==> src/rtl/hazard_scoreboard_unit.sv <==
// Pipeline hazard controller beside the ID/EX registers: load-use and mul/div
// interlocks, multi-cycle front-end flush on EX redirects, and a stall counter.
module hazard_scoreboard_unit #(
    parameter int REG_AW       = 5,
    parameter int LOAD_LAT     = 1,
    parameter int MD_LAT       = 4,
    parameter int FLUSH_CYCLES = 1,
    parameter int PERF_W       = 32
) (
    input  logic              clk,
    input  logic              rst_n,
    input  logic              ex_mem_to_reg,
    input  logic [REG_AW-1:0] ex_rt,
    input  logic [REG_AW-1:0] id_rs,
    input  logic [REG_AW-1:0] id_rt,
    input  logic              id_uses_rs,
    input  logic              id_uses_rt,
    input  logic              id_mem_write,
    input  logic              id_md_start,
    input  logic              md_start,
    input  logic [REG_AW-1:0] md_dst,
    input  logic              ex_jump,
    input  logic              ex_branch,
    input  logic              ex_cond,
    output logic              stall,
    output logic              flush,
    output logic              md_busy,
    output logic [PERF_W-1:0] stall_cnt
);

    localparam int MD_CW = 4;
    localparam int FL_CW = 2;
    localparam logic [MD_CW-1:0] MD_INIT = MD_CW'(MD_LAT);
    localparam logic [FL_CW-1:0] FL_INIT = FL_CW'(FLUSH_CYCLES - 1);

    logic [MD_CW-1:0]  md_cnt;
    logic [REG_AW-1:0] md_dst_q;
    logic [FL_CW-1:0]  flush_cnt;

    logic taken;
    logic ex_hazard;
    logic chain_hazard;
    logic md_hazard;
    logic any_hazard;

    always_comb begin
        taken   = ex_jump || (ex_branch && ex_cond);
        flush   = taken || (flush_cnt != '0);
        md_busy = (md_cnt != '0);
    end

    // Store data (rt) behind a load is forwarded at MEM, so it never stalls here.
    always_comb begin
        ex_hazard = ex_mem_to_reg && (ex_rt != '0) &&
                    ((id_uses_rs && (ex_rt == id_rs)) ||
                     (id_uses_rt && (ex_rt == id_rt) && !id_mem_write));
    end

    // Loads whose data arrives after EX are remembered for LOAD_LAT-1 cycles.
    generate
        if (LOAD_LAT > 1) begin : g_chain
            localparam int DEPTH = LOAD_LAT - 1;

            logic [DEPTH-1:0]  pend_valid;
            logic [REG_AW-1:0] pend_reg [DEPTH];

            always_ff @(posedge clk or negedge rst_n) begin
                if (!rst_n) begin
                    pend_valid <= '0;
                    for (int i = 0; i < DEPTH; i++) begin
                        pend_reg[i] <= '0;
                    end
                end else begin
                    pend_valid[0] <= ex_mem_to_reg && (ex_rt != '0) && !flush;
                    pend_reg[0]   <= ex_rt;
                    for (int i = 1; i < DEPTH; i++) begin
                        pend_valid[i] <= pend_valid[i-1];
                        pend_reg[i]   <= pend_reg[i-1];
                    end
                end
            end

            always_comb begin
                chain_hazard = 1'b0;
                for (int i = 0; i < DEPTH; i++) begin
                    if (pend_valid[i] &&
                        ((id_uses_rs && (pend_reg[i] == id_rs)) ||
                         (id_uses_rt && (pend_reg[i] == id_rt)))) begin
                        chain_hazard = 1'b1;
                    end
                end
            end
        end else begin : g_no_chain
            assign chain_hazard = 1'b0;
        end
    endgenerate

    always_ff @(posedge clk or negedge rst_n) begin
        if (!rst_n) begin
            md_cnt   <= '0;
            md_dst_q <= '0;
        end else if (md_start && (md_cnt == '0)) begin
            md_cnt   <= MD_INIT;
            md_dst_q <= md_dst;
        end else if (md_cnt != '0) begin
            md_cnt <= md_cnt - 1'b1;
        end
    end

    always_comb begin
        md_hazard = (md_busy && (md_dst_q != '0) &&
                     ((id_uses_rs && (md_dst_q == id_rs)) ||
                      (id_uses_rt && (md_dst_q == id_rt)))) ||
                    (id_md_start && md_busy);
        any_hazard = ex_hazard || chain_hazard || md_hazard;
        stall      = any_hazard && !flush;
    end

    // A redirect arriving while the counter runs sits in an already-killed slot.
    always_ff @(posedge clk or negedge rst_n) begin
        if (!rst_n) begin
            flush_cnt <= '0;
        end else if (taken && (flush_cnt == '0)) begin
            flush_cnt <= FL_INIT;
        end else if (flush_cnt != '0) begin
            flush_cnt <= flush_cnt - 1'b1;
        end
    end

    always_ff @(posedge clk or negedge rst_n) begin
        if (!rst_n) begin
            stall_cnt <= '0;
        end else if (stall && (stall_cnt != '1)) begin
            stall_cnt <= stall_cnt + PERF_W'(1);
        end
    end

endmodule

==> config.mk <==
export PLATFORM = asap7
export DESIGN_NAME = hazard_scoreboard_unit
export DESIGN_NICKNAME = d
export VERILOG_FILES = /design/src/rtl/hazard_scoreboard_unit.sv
export SDC_FILE = /design/constraint.sdc
export NUM_CORES = 1
export LEC_CHECK = 0
export ABC_AREA = 0
export ABC_CLOCK_PERIOD_IN_PS = 345
export BUFFER_PORTS_ARGS = -buffer_cell BUFx2_ASAP7_75t_R
export CAP_MARGIN = 15
export CORE_MARGIN = 0.5
export CORE_UTILIZATION = 30
export CORNER = TC
export CTS_CLUSTER_DIAMETER = 5
export DETAILED_ROUTE_END_ITERATION = 8
export HOLD_SLACK_MARGIN = 12.0
export REMOVE_ABC_BUFFERS = 1
export SYNTH_ARGS = -nofsm -noshare
export SYNTH_HDL_FRONTEND = slang
export SYNTH_SLANG_ARGS = --single-unit
==> constraint.sdc <==
# times in ps, capacitances in fF
create_clock -name clk -period 345 [get_ports clk]
set_input_delay 17.25 -clock clk [delete_from_list [all_inputs] [get_ports clk]]
set_output_delay 17.25 -clock clk [all_outputs]
set_load 5 [all_outputs]
==> results.py, run 1 <==
metrics = {
    "outcome": {
        "status": "finished, violations left",
        "failed_checks": "negative setup slack",
    },
    "place": {
        "dp_hpwl_um": 537,
        "numPortBuffers": 65,
        "gp_congestion": 0.505,
    },
    "pwr": {
        "irDropWorstVdd_mv": 4.05,
        "p_leak_nw": 39.9,
        "power_density_nw_per_um2": 9980,
        "power_uw": 496,
    },
    "die": {
        "die_y_um": 12.1,
        "die_w_um": 12.1,
        "rows": 40,
        "pin_count": 66,
        "core-area_um2": 119,
        "dieArea_um2": 146,
        "initial_core_util_pct": 30.9,
    },
    "run": {
        "max-cap-violations": 0,
    },
    "synthesis": {
        "yosysMostFrequentCell": "DFFASRHQNx1",
        "synthFlopType": "DFFASRHQNx1",
        "synthTopCellsByCount": "DFFASRHQNx1, INVx1, NOR2x1, XNOR2x2, XNOR2x1",
        "ys_async_sr_fraction_pct": 100,
        "synth_seq_cells": 43,
        "syn_inst": 242,
        "netlist_top_cells_area": "DFFASRHQNx1, XNOR2x2, XNOR2x1, INVx1, NOR2x1",
        "synth_top_area_cell": "DFFASRHQNx1",
        "syn_area_per_cell_um2": 0.152,
        "synth_cell_types": 32,
        "netlist_area_um2": 36.8,
        "ys_seq_area_share_pct": 44.3,
        "synth_top_cell_area_share_pct": 44.3,
        "ys_warn_count": 1,
    },
    "worst_setup_path": {
        "worst_ep_required_time_ps": 383,
        "critical-path-top-delay-family": "simple AND/OR/NAND/NOR gates",
        "worstReg2RegStart": "md_dst_q[3]$_DFFE_PN0P_",
        "crit_type": "flip-flop to flip-flop",
        "r2r_cells": 8,
        "rr_endpoint": "stall_cnt[26]$_DFFE_PN0P_",
        "crit_arrival_ps": 388,
        "crit_chain": "XOR2x2, AND4x1, AO221x1, AO32x1, AND3x2, BUFx4f, AND4x1, XNOR2x1",
        "cp_slowest_stage_delay_ps": 75,
        "critPathMaxFanout": 10,
        "start_kind": "flip-flop",
        "rrSetupSlack_ps": -5,
        "crit_top_cell": "AND4x1",
        "path_buf_inv": 1,
        "crit_path_end_kind": "flip-flop",
        "cp_slowest_cell": "DFFASRHQNx1",
    },
    "global_route": {
        "grt_pass1_vias": 2662,
        "grt_max_degree": 44,
        "overflow": 0,
        "grt_usage_pct": 6.07,
        "grt_pass1_wl_um": 1170,
    },
    "finish": {
        "final_nets": 430,
        "drive_above_1_share_pct": 43.9,
        "area_delta_synth_final_pct": 35.1,
        "diodes": 0,
    },
    "sta": {
        "maxSlewViolCount": 0,
        "finClkSkew_ps": 4.10,
        "tightest_slew_ps": 193,
        "finalHoldViolations": 0,
        "period_needed_ps": 350,
        "slew_headroom_pct": 39.6,
        "setup-violations-final": 7,
        "whs_ps": 7.40,
        "finalWorstSetupSlack_ps": -5.21,
        "period_share_pct": 102,
        "max_freq_mhz": 2860,
        "rsz0062_at_grt": "yes",
    },
    "route": {
        "drt_iter0_markers": 50,
        "remaining_drc_errors": 0,
        "drt_wl_total_um": 683,
        "first_pass_iters": 4,
        "wl_m2_um": 259,
        "ant_nets": 0,
        "m4_length_um": 49,
        "wire_per_inst_um": 1.43,
        "routed_via_density": 5.46,
        "dr_wl_m3_um": 340,
        "vias": 2615,
    },
    "clock_tree": {
        "clk_latency_ps": 56,
        "numCtsBuffers": 5,
        "cts.path.max_buffers": 2,
        "clkTransAtPathRegs_ps": 25,
        "cts_max_level": 2,
        "clock_sinks": 43,
        "cts_tree": "done",
        "cts_root_buf": "BUFx4",
    },
    "worst_hold_path": {
        "hold_path_class": "input port to asynchronous set/reset pin",
    },
}
per-layer routing:
metal | part of all wire (%) | track usage (%) | vias up
M1 | - | - | 1026
M2 | 38 | 13.5 | 1415
M3 | 50 | 12.3 | 125
M4 | 7.2 | 1.88 | 49
M5 | 4.8 | 2.08 | 0
M6 | 0 | 0 | 0
M7 | 0 | 0 | -
through the flow:
step | std cells | utilization, % | setup slack (ps) | setup TNS (ps) | cell area, um2
3_3_place_gp | 454 | 40.0 | -6.44 | -10.7 | 47.6
5_1_grt | 479 | 41.8 | -15.6 | -170 | 49.7
4_1_cts | 476 | 41.6 | -7.14 | -35.7 | 49.4
2_1_floorplan | 280 | - | -52.3 | -1101 | 37.8
3_5_place_dp | 454 | 40.0 | -6.06 | -26.9 | 47.6
6_report | 479 | 41.8 | -5.21 | -21.1 | 49.7
worst max-delay path by stage:
stage / from / depth (start not counted) / endpoint / slack, ps
floorplan: stall_cnt[8]$_DFFE_PN0P_ / 7 / stall_cnt[22]$_DFFE_PN0P_ / -52
global route: md_dst_q[3]$_DFFE_PN0P_ / 8 / stall_cnt[26]$_DFFE_PN0P_ / -16
finish: md_dst_q[3]$_DFFE_PN0P_ / 8 / stall_cnt[26]$_DFFE_PN0P_ / -5
detailed placement: md_dst_q[3]$_DFFE_PN0P_ / 8 / stall_cnt[22]$_DFFE_PN0P_ / -6
global placement: stall_cnt[4]$_DFFE_PN0P_ / 8 / stall_cnt[22]$_DFFE_PN0P_ / -6
CTS: md_dst_q[3]$_DFFE_PN0P_ / 8 / stall_cnt[22]$_DFFE_PN0P_ / -7
power breakdown:
group	total [mW]	internal (mW)	leakage [nW]	switching, mW
Clock	0.0758	0.0304	0.742	0.0454
Combinational	0.236	0.118	31.5	0.118
Sequential	0.184	0.159	7.66	0.0243
Total	0.496	0.308	39.9	0.188
registers in the layout, summed over array words and instances, names as in the netlist:
| register | flops |
|---|---|
| md_cnt | 4 |
| md_dst_q | 5 |
| flush_cnt | 2 |
| stall_cnt | 32 |
cell families after synthesis:
logic type	synth area share, %
buffers and inverters	8.05
AOI/OAI and AO/OA	7.74
xor gates and xnor gates	17.6
DFF	44.3
other	0.119
and+or+nand+nor	22.2
layout by cell type, fill, tap and decap left out, types with 5 or more instances in the layout:
cell type | netlist | final
BUFx2 | 1 | 81
DFFASRHQNx1 | 43 | 43
TIEHIx1 | 1 | 43
INVx1 | 40 | 40
BUFx3 | 0 | 28
XNOR2x2 | 17 | 17
NOR2x1 | 17 | 17
XNOR2x1 | 14 | 14
AOI21x1 | 12 | 12
AND3x1 | 11 | 11
AND3x2 | 10 | 10
AND4x1 | 9 | 9
INVx2 | 8 | 8
XOR2x2 | 8 | 8
OR4x1 | 7 | 7
AO21x1 | 6 | 6
NOR2x2 | 5 | 5
BUFx4 | 0 | 5
what timing repair did:
item | 4_1_cts | 5_1_grt
hold buffers | 13 | 2
hold endpoints to repair | 49 | 2
resized for setup | 2 | 0
setup buffers | 1 | 1
setup endpoints to repair | 11 | 26
pin swaps | 1 | 0
gates cloned | 1 | 0
layout make-up:
cell class / instances / area, um2
tie: 43 / 1.88
fill: 630 / 69.3
inverter: 48 / 2.22
sequential: 43 / 16.3
multi-input combinational: 146 / 17.5
timing repair buffer: 112 / 8.84
clock buffer: 6 / 0.583
tap: 80 / 2.33
clock inverter: 1 / 0.0729
Note: power is estimated with default switching activity, not from simulation.
==> run 2: changes to the inputs <==
--- a/config.mk
+++ b/config.mk
@@ -9,6 +9,7 @@
 export ABC_CLOCK_PERIOD_IN_PS = 345
 export BUFFER_PORTS_ARGS = -buffer_cell BUFx2_ASAP7_75t_R
 export CAP_MARGIN = 15
+export CORE_ASPECT_RATIO = 1.75
 export CORE_MARGIN = 0.5
 export CORE_UTILIZATION = 30
 export CORNER = TC
==> run 2 against run 1 <==
- the run still ends with negative setup slack unresolved
- via count barely moved
- cell count grew 9.2%
- maximum frequency shrank 2.4%
- wire length grew 6.1%
- sequential cell count stayed put
- cell area rose by 5.1%
- die area increased by 0.61%
- critical path depth unchanged
- non-clock buffer count up 15
- global-route usage rose by 0.46 points
- combinational power rose by 13%
- critical path type unchanged
- largest power group unchanged
==> results.py, run 2 (synthesis gave the netlist of run 1 again) <==
metrics = {
    "pwr": {
        "irDropWorstVdd_mv": 2.46,
        "power_density_nw_per_um2": 10300,
        "p_leak_nw": 42.2,
        "power_uw": 537,
    },
    "route": {
        "vias": 2616,
        "first_pass_iters": 4,
        "ant_nets": 0,
        "wl_m2_um": 221,
        "routed_via_density": 5.00,
        "remaining_drc_errors": 0,
        "drt_iter0_markers": 52,
        "dr_wl_m3_um": 436,
        "m4_length_um": 45,
        "wire_per_inst_um": 1.39,
        "drt_wl_total_um": 725,
    },
    "worst_hold_path": {
        "hold_path_class": "input port to flip-flop",
    },
    "finish": {
        "final_nets": 445,
        "area_delta_synth_final_pct": 42.0,
        "postLayoutCellArea_um2": 52.2,
        "layout_commonest_cell": "BUFx2",
        "top_regs": "stall_cnt x32, md_dst_q x5, md_cnt x4",
        "largest_register": "stall_cnt",
        "diodes": 0,
        "largest_reg_flops": 32,
        "layout_common_cells": "BUFx2, DFFASRHQNx1, TIEHIx1",
        "drive_above_1_share_pct": 46.7,
    },
    "worst_setup_path": {
        "start_kind": "flip-flop",
        "path_buf_inv": 1,
        "crit_chain": "OR5x1, OR3x2, OR3x1, OR4x1, AND3x2, BUFx6f, AND4x1, XNOR2x2",
        "cp_slowest_stage_delay_ps": 67,
        "crit_path_end_kind": "flip-flop",
        "cp_slowest_cell": "DFFASRHQNx1",
        "critPathMaxFanout": 13,
        "crit_type": "flip-flop to flip-flop",
        "worst_ep_required_time_ps": 387,
        "crit_arrival_ps": 400,
        "critical-path-top-delay-family": "simple AND/OR/NAND/NOR gates",
    },
    "clock_tree": {
        "cts.path.max_buffers": 2,
        "numCtsBuffers": 5,
        "cts_root_buf": "BUFx4",
        "cts_max_level": 2,
        "clock_sinks": 43,
        "clk_latency_ps": 58,
        "cts_tree": "done",
        "clkTransAtPathRegs_ps": 28,
    },
    "sta": {
        "tightest_slew_ps": 109,
        "period_share_pct": 104,
        "maxSlewViolCount": 0,
        "period_needed_ps": 359,
        "finClkSkew_ps": 4.27,
        "slew_headroom_pct": 66.0,
        "finalHoldViolations": 0,
        "rsz0062_at_grt": "yes",
        "finalWorstSetupSlack_ps": -13.7,
        "max_freq_mhz": 2790,
        "setup-violations-final": 23,
    },
    "die": {
        "initial_core_util_pct": 30.3,
        "rows": 54,
        "dieArea_um2": 147,
        "pin_count": 66,
        "core-area_um2": 121,
        "die_w_um": 9.37,
        "die_y_um": 15.6,
    },
    "global_route": {
        "grt_max_degree": 23,
        "grt_pass1_wl_um": 1220,
        "overflow": 0,
        "grt_pass1_vias": 2733,
        "grt_usage_pct": 6.53,
    },
    "place": {
        "gp_congestion": 0.549,
        "dp_hpwl_um": 587,
        "numPortBuffers": 65,
        "placed_cell_area_um2": 48.5,
    },
    "run": {
        "max-cap-violations": 0,
    },
    "outcome": {
        "failed_checks": "negative setup slack",
        "status": "finished, violations left",
    },
}
## run 2: what timing repair did
action	4_1_cts	5_1_grt
hold endpoints to repair	49	0
hold buffers	21	0
endpoints found under the setup margin	29	32
pin swaps	2	4
setup buffers	4	7
gates resized for setup	1	8
## run 2: per-layer routing
metal  part of all wire [%]  vias to the layer above  GRT usage, %
M4                      6.2                       27          1.99
M1                        -                     1060             -
M3                       60                      121          15.8
M6                        0                        0             0
M2                       30                     1408          11.4
M5                      2.9                        0          2.01
M7                        0                        -             0
## run 2: power breakdown
group          internal [mW]  switching, mW  total [mW]
Sequential             0.159         0.0255       0.185
Combinational          0.141          0.126       0.266
Clock                 0.0313         0.0548      0.0861
## run 2: path summary, 6_finish.rpt
check / slack [ps] / endpoint / from / cells after the start
setup reg to reg: -14 / stall_cnt[29]$_DFFE_PN0P_ / stall_cnt[0]$_DFFE_PN0P_ / 8
hold / removal: 14 / md_cnt[2]$_DFFE_PN0P_ / md_start / 5
max in group asynchronous: 234 / stall_cnt[23]$_DFFE_PN0P_ / rst_n / 5
min in group asynchronous: 15 / stall_cnt[11]$_DFFE_PN0P_ / rst_n / 4
hold reg to reg: 57 / flush_cnt[1]$_DFFE_PN0P_ / flush_cnt[0]$_DFFE_PN0P_ / 1
setup / recovery: -14 / stall_cnt[29]$_DFFE_PN0P_ / stall_cnt[0]$_DFFE_PN0P_ / 8
## run 2: worst register-to-register path: cells and delay by family, from the launching register on
kind,cells,stage delay [ps]
xor gates and xnor gates,1,28
DFF,1,67
buffers and inverters,1,23
and+or+nand+nor,6,224
## run 2: layout make-up
cell class	instances	area, um2
Fill cell	607	69.1
Multi-Input combinational cell	146	17.7
Sequential cell	43	16.3
Timing Repair Buffer	127	10.1
Tap cell	108	3.15
Inverter	48	2.25
Tie cell	43	1.88
Clock buffer	5	0.510
Clock inverter	3	0.292
## run 2: stage by stage
step / utilization [%] / hold slack, ps / std cells / setup slack, ps / TNS [ps]
6_report: 43.0 / 14.0 / 523 / -13.7 / -113
5_1_grt: 43.0 / 12.7 / 523 / -20.3 / -317
4_1_cts: 42.2 / 12.6 / 516 / -14.2 / -113
3_5_place_dp: 40.0 / 42.3 / 483 / -10.1 / -93.4
3_3_place_gp: 40.0 / 42.1 / 483 / -8.71 / -62.4
2_1_floorplan: - / -3.91 / 280 / -52.3 / -1101
==> run 3: changes to the inputs <==
--- a/config.mk
+++ b/config.mk
@@ -16,6 +16,7 @@
 export CTS_CLUSTER_DIAMETER = 5
 export DETAILED_ROUTE_END_ITERATION = 8
 export HOLD_SLACK_MARGIN = 12.0
+export RECOVER_POWER = 100
 export REMOVE_ABC_BUFFERS = 1
 export SYNTH_ARGS = -nofsm -noshare
 export SYNTH_HDL_FRONTEND = slang
==> run 3 against run 2 <==
- the flow still finishes with violations (negative setup slack)
- worst hold slack is the same
- cell area shrank 0.34%
- sequential share of layout area grew 0.11 points
- non-clock buffer count is the same
- clock-buffer cell count is the same
- power shrank 0.23%
- global-route usage is the same
- combinational power is essentially flat
- cell count is the same
- first-iteration DRC count is the same
- via count shrank 0.15%
- critical path depth is the same
- critical path type unchanged
- largest cell class unchanged
- highest routed layer unchanged
==> results.py, run 3 (synthesis gave the netlist of run 1 again) <==
metrics = {
    "worst_setup_path": {
        "crit_path_end_kind": "flip-flop",
        "cp_slowest_stage_delay_ps": 67,
        "rr_endpoint": "stall_cnt[29]$_DFFE_PN0P_",
        "crit_arrival_ps": 400,
        "critPathMaxFanout": 13,
        "r2r_cells": 8,
        "worstReg2RegStart": "stall_cnt[0]$_DFFE_PN0P_",
        "rrSetupSlack_ps": -14,
        "crit_type": "flip-flop to flip-flop",
        "cp_slowest_cell": "DFFASRHQNx1",
        "worst_ep_required_time_ps": 387,
        "crit_chain": "OR5x1, OR3x2, OR3x1, OR4x1, AND3x2, BUFx6f, AND4x1, XNOR2x2",
        "start_kind": "flip-flop",
    },
    "finish": {
        "drive_above_1_share_pct": 45.8,
        "multiInputGateArea_um2": 17.7,
        "layout_commonest_cell": "BUFx2",
        "diodes": 0,
        "layout_common_cells": "BUFx2, INVx1, DFFASRHQNx1, TIEHIx1, BUFx3",
        "final_core_util_pct": 42.9,
        "largest_reg_flops": 32,
        "fin_cells": 523,
        "nFillCells": 614,
        "largest_register": "stall_cnt",
        "register_area_um2": 16.3,
        "top_regs": "stall_cnt x32, md_dst_q x5, md_cnt x4",
        "final_nets": 445,
        "area_delta_synth_final_pct": 41.5,
    },
    "route": {
        "vias": 2612,
        "drt_wl_total_um": 724,
        "routed_via_density": 4.99,
        "ant_nets": 0,
        "wire_per_inst_um": 1.38,
        "remaining_drc_errors": 0,
        "drt_iter0_markers": 52,
        "first_pass_iters": 4,
    },
    "place": {
        "dp_hpwl_um": 587,
        "gp_congestion": 0.549,
        "numPortBuffers": 65,
        "dp.cells": 483,
        "dp_slack_ps": -10.1,
    },
    "sta": {
        "period_share_pct": 104,
        "finClkSkew_ps": 4.27,
        "max_freq_mhz": 2790,
        "maxSlewViolCount": 0,
        "rsz0062_at_grt": "yes",
        "slew_headroom_pct": 66.0,
        "whs_ps": 14.0,
        "finalWorstSetupSlack_ps": -13.7,
        "setup-violations-final": 23,
        "period_needed_ps": 359,
        "finalHoldViolations": 0,
        "tightest_slew_ps": 109,
    },
    "die": {
        "rows": 54,
        "initial_core_util_pct": 30.3,
        "die_w_um": 9.37,
        "die_y_um": 15.6,
        "pin_count": 66,
        "dieArea_um2": 147,
        "core-area_um2": 121,
    },
    "worst_hold_path": {
        "hp-start": "md_start",
        "worstHoldPathCells": 5,
        "hold_path_class": "input port to flip-flop",
        "min_to": "md_cnt[2]$_DFFE_PN0P_",
    },
    "outcome": {
        "status": "finished, violations left",
        "failed_checks": "negative setup slack",
    },
    "pwr": {
        "p_leak_nw": 41.5,
        "irDropWorstVdd_mv": 2.46,
        "power_density_nw_per_um2": 10300,
        "power_uw": 536,
    },
    "run": {
        "max-cap-violations": 0,
    },
    "global_route": {
        "grt_pass1_vias": 2733,
        "grt_pass1_wl_um": 1220,
        "grt_usage_pct": 6.53,
        "overflow": 0,
        "grt_max_degree": 23,
    },
    "clock_tree": {
        "cts_tree": "done",
        "cts_max_level": 2,
        "clk_latency_ps": 58,
        "clkTransAtPathRegs_ps": 28,
        "clock_sinks": 43,
        "numCtsBuffers": 5,
        "cts.path.max_buffers": 2,
        "cts_root_buf": "BUFx4",
    },
}
## run 3: layer usage
metal  up-vias  GRT usage, %  wire length (um)
M3         121          15.8               436
M4          27          1.99                45
M2        1404          11.4               221
M6           0             0                 0
M7           -             0                 0
M5           0          2.01                21
M1        1060             -                 -
## run 3: cell type report
| cell class | instances | share of cell area, % |
|---|---|---|
| clock buffer | 5 | 0.981 |
| clock inverter | 3 | 0.561 |
| multi-input combinational | 146 | 34.0 |
| timing repair buffer | 127 | 19.3 |
| tap | 108 | 6.05 |
| inverter | 48 | 4.20 |
| tie | 43 | 3.62 |
| sequential | 43 | 31.3 |
## run 3: stage by stage
step | setup TNS [ps] | area (um2)
finish | -114 | 52.0
global route | -318 | 52.0
CTS | -113 | 51.2
detailed placement | -93.4 | 48.5
global placement | -62.4 | 48.5
floorplan | -1101 | 37.8
## run 3: how the worst max path moves through the flow
stage / start / end
after global routing: stall_cnt[0]$_DFFE_PN0P_ / stall_cnt[29]$_DFFE_PN0P_
after global placement: stall_cnt[4]$_DFFE_PN0P_ / stall_cnt[0]$_DFFE_PN0P_
final: stall_cnt[0]$_DFFE_PN0P_ / stall_cnt[29]$_DFFE_PN0P_
after CTS: stall_cnt[3]$_DFFE_PN0P_ / stall_cnt[29]$_DFFE_PN0P_
after floorplan: stall_cnt[8]$_DFFE_PN0P_ / stall_cnt[22]$_DFFE_PN0P_
after detailed placement: stall_cnt[4]$_DFFE_PN0P_ / stall_cnt[0]$_DFFE_PN0P_
## run 3: where the power goes
group | total, mW | switching [mW] | internal, mW
Clock | 0.0861 | 0.0548 | 0.0313
Combinational | 0.265 | 0.126 | 0.140
Sequential | 0.184 | 0.0250 | 0.159
## run 3: timing repair
| item | in CTS | in global routing |
|---|---|---|
| pin swaps | 2 | 4 |
| hold endpoints to repair | 49 | 0 |
| resized for setup | 1 | 8 |
| hold buffers | 21 | 0 |
| setup buffers | 4 | 7 |
| endpoints found under the setup margin | 29 | 32 |
## run 3: worst max-delay path: cells and delay by family (launching register included)
kind	cells	cell delay, ps
flops	1	67
buf+inv	1	23
simple gates	6	221
xor+xnor	1	28
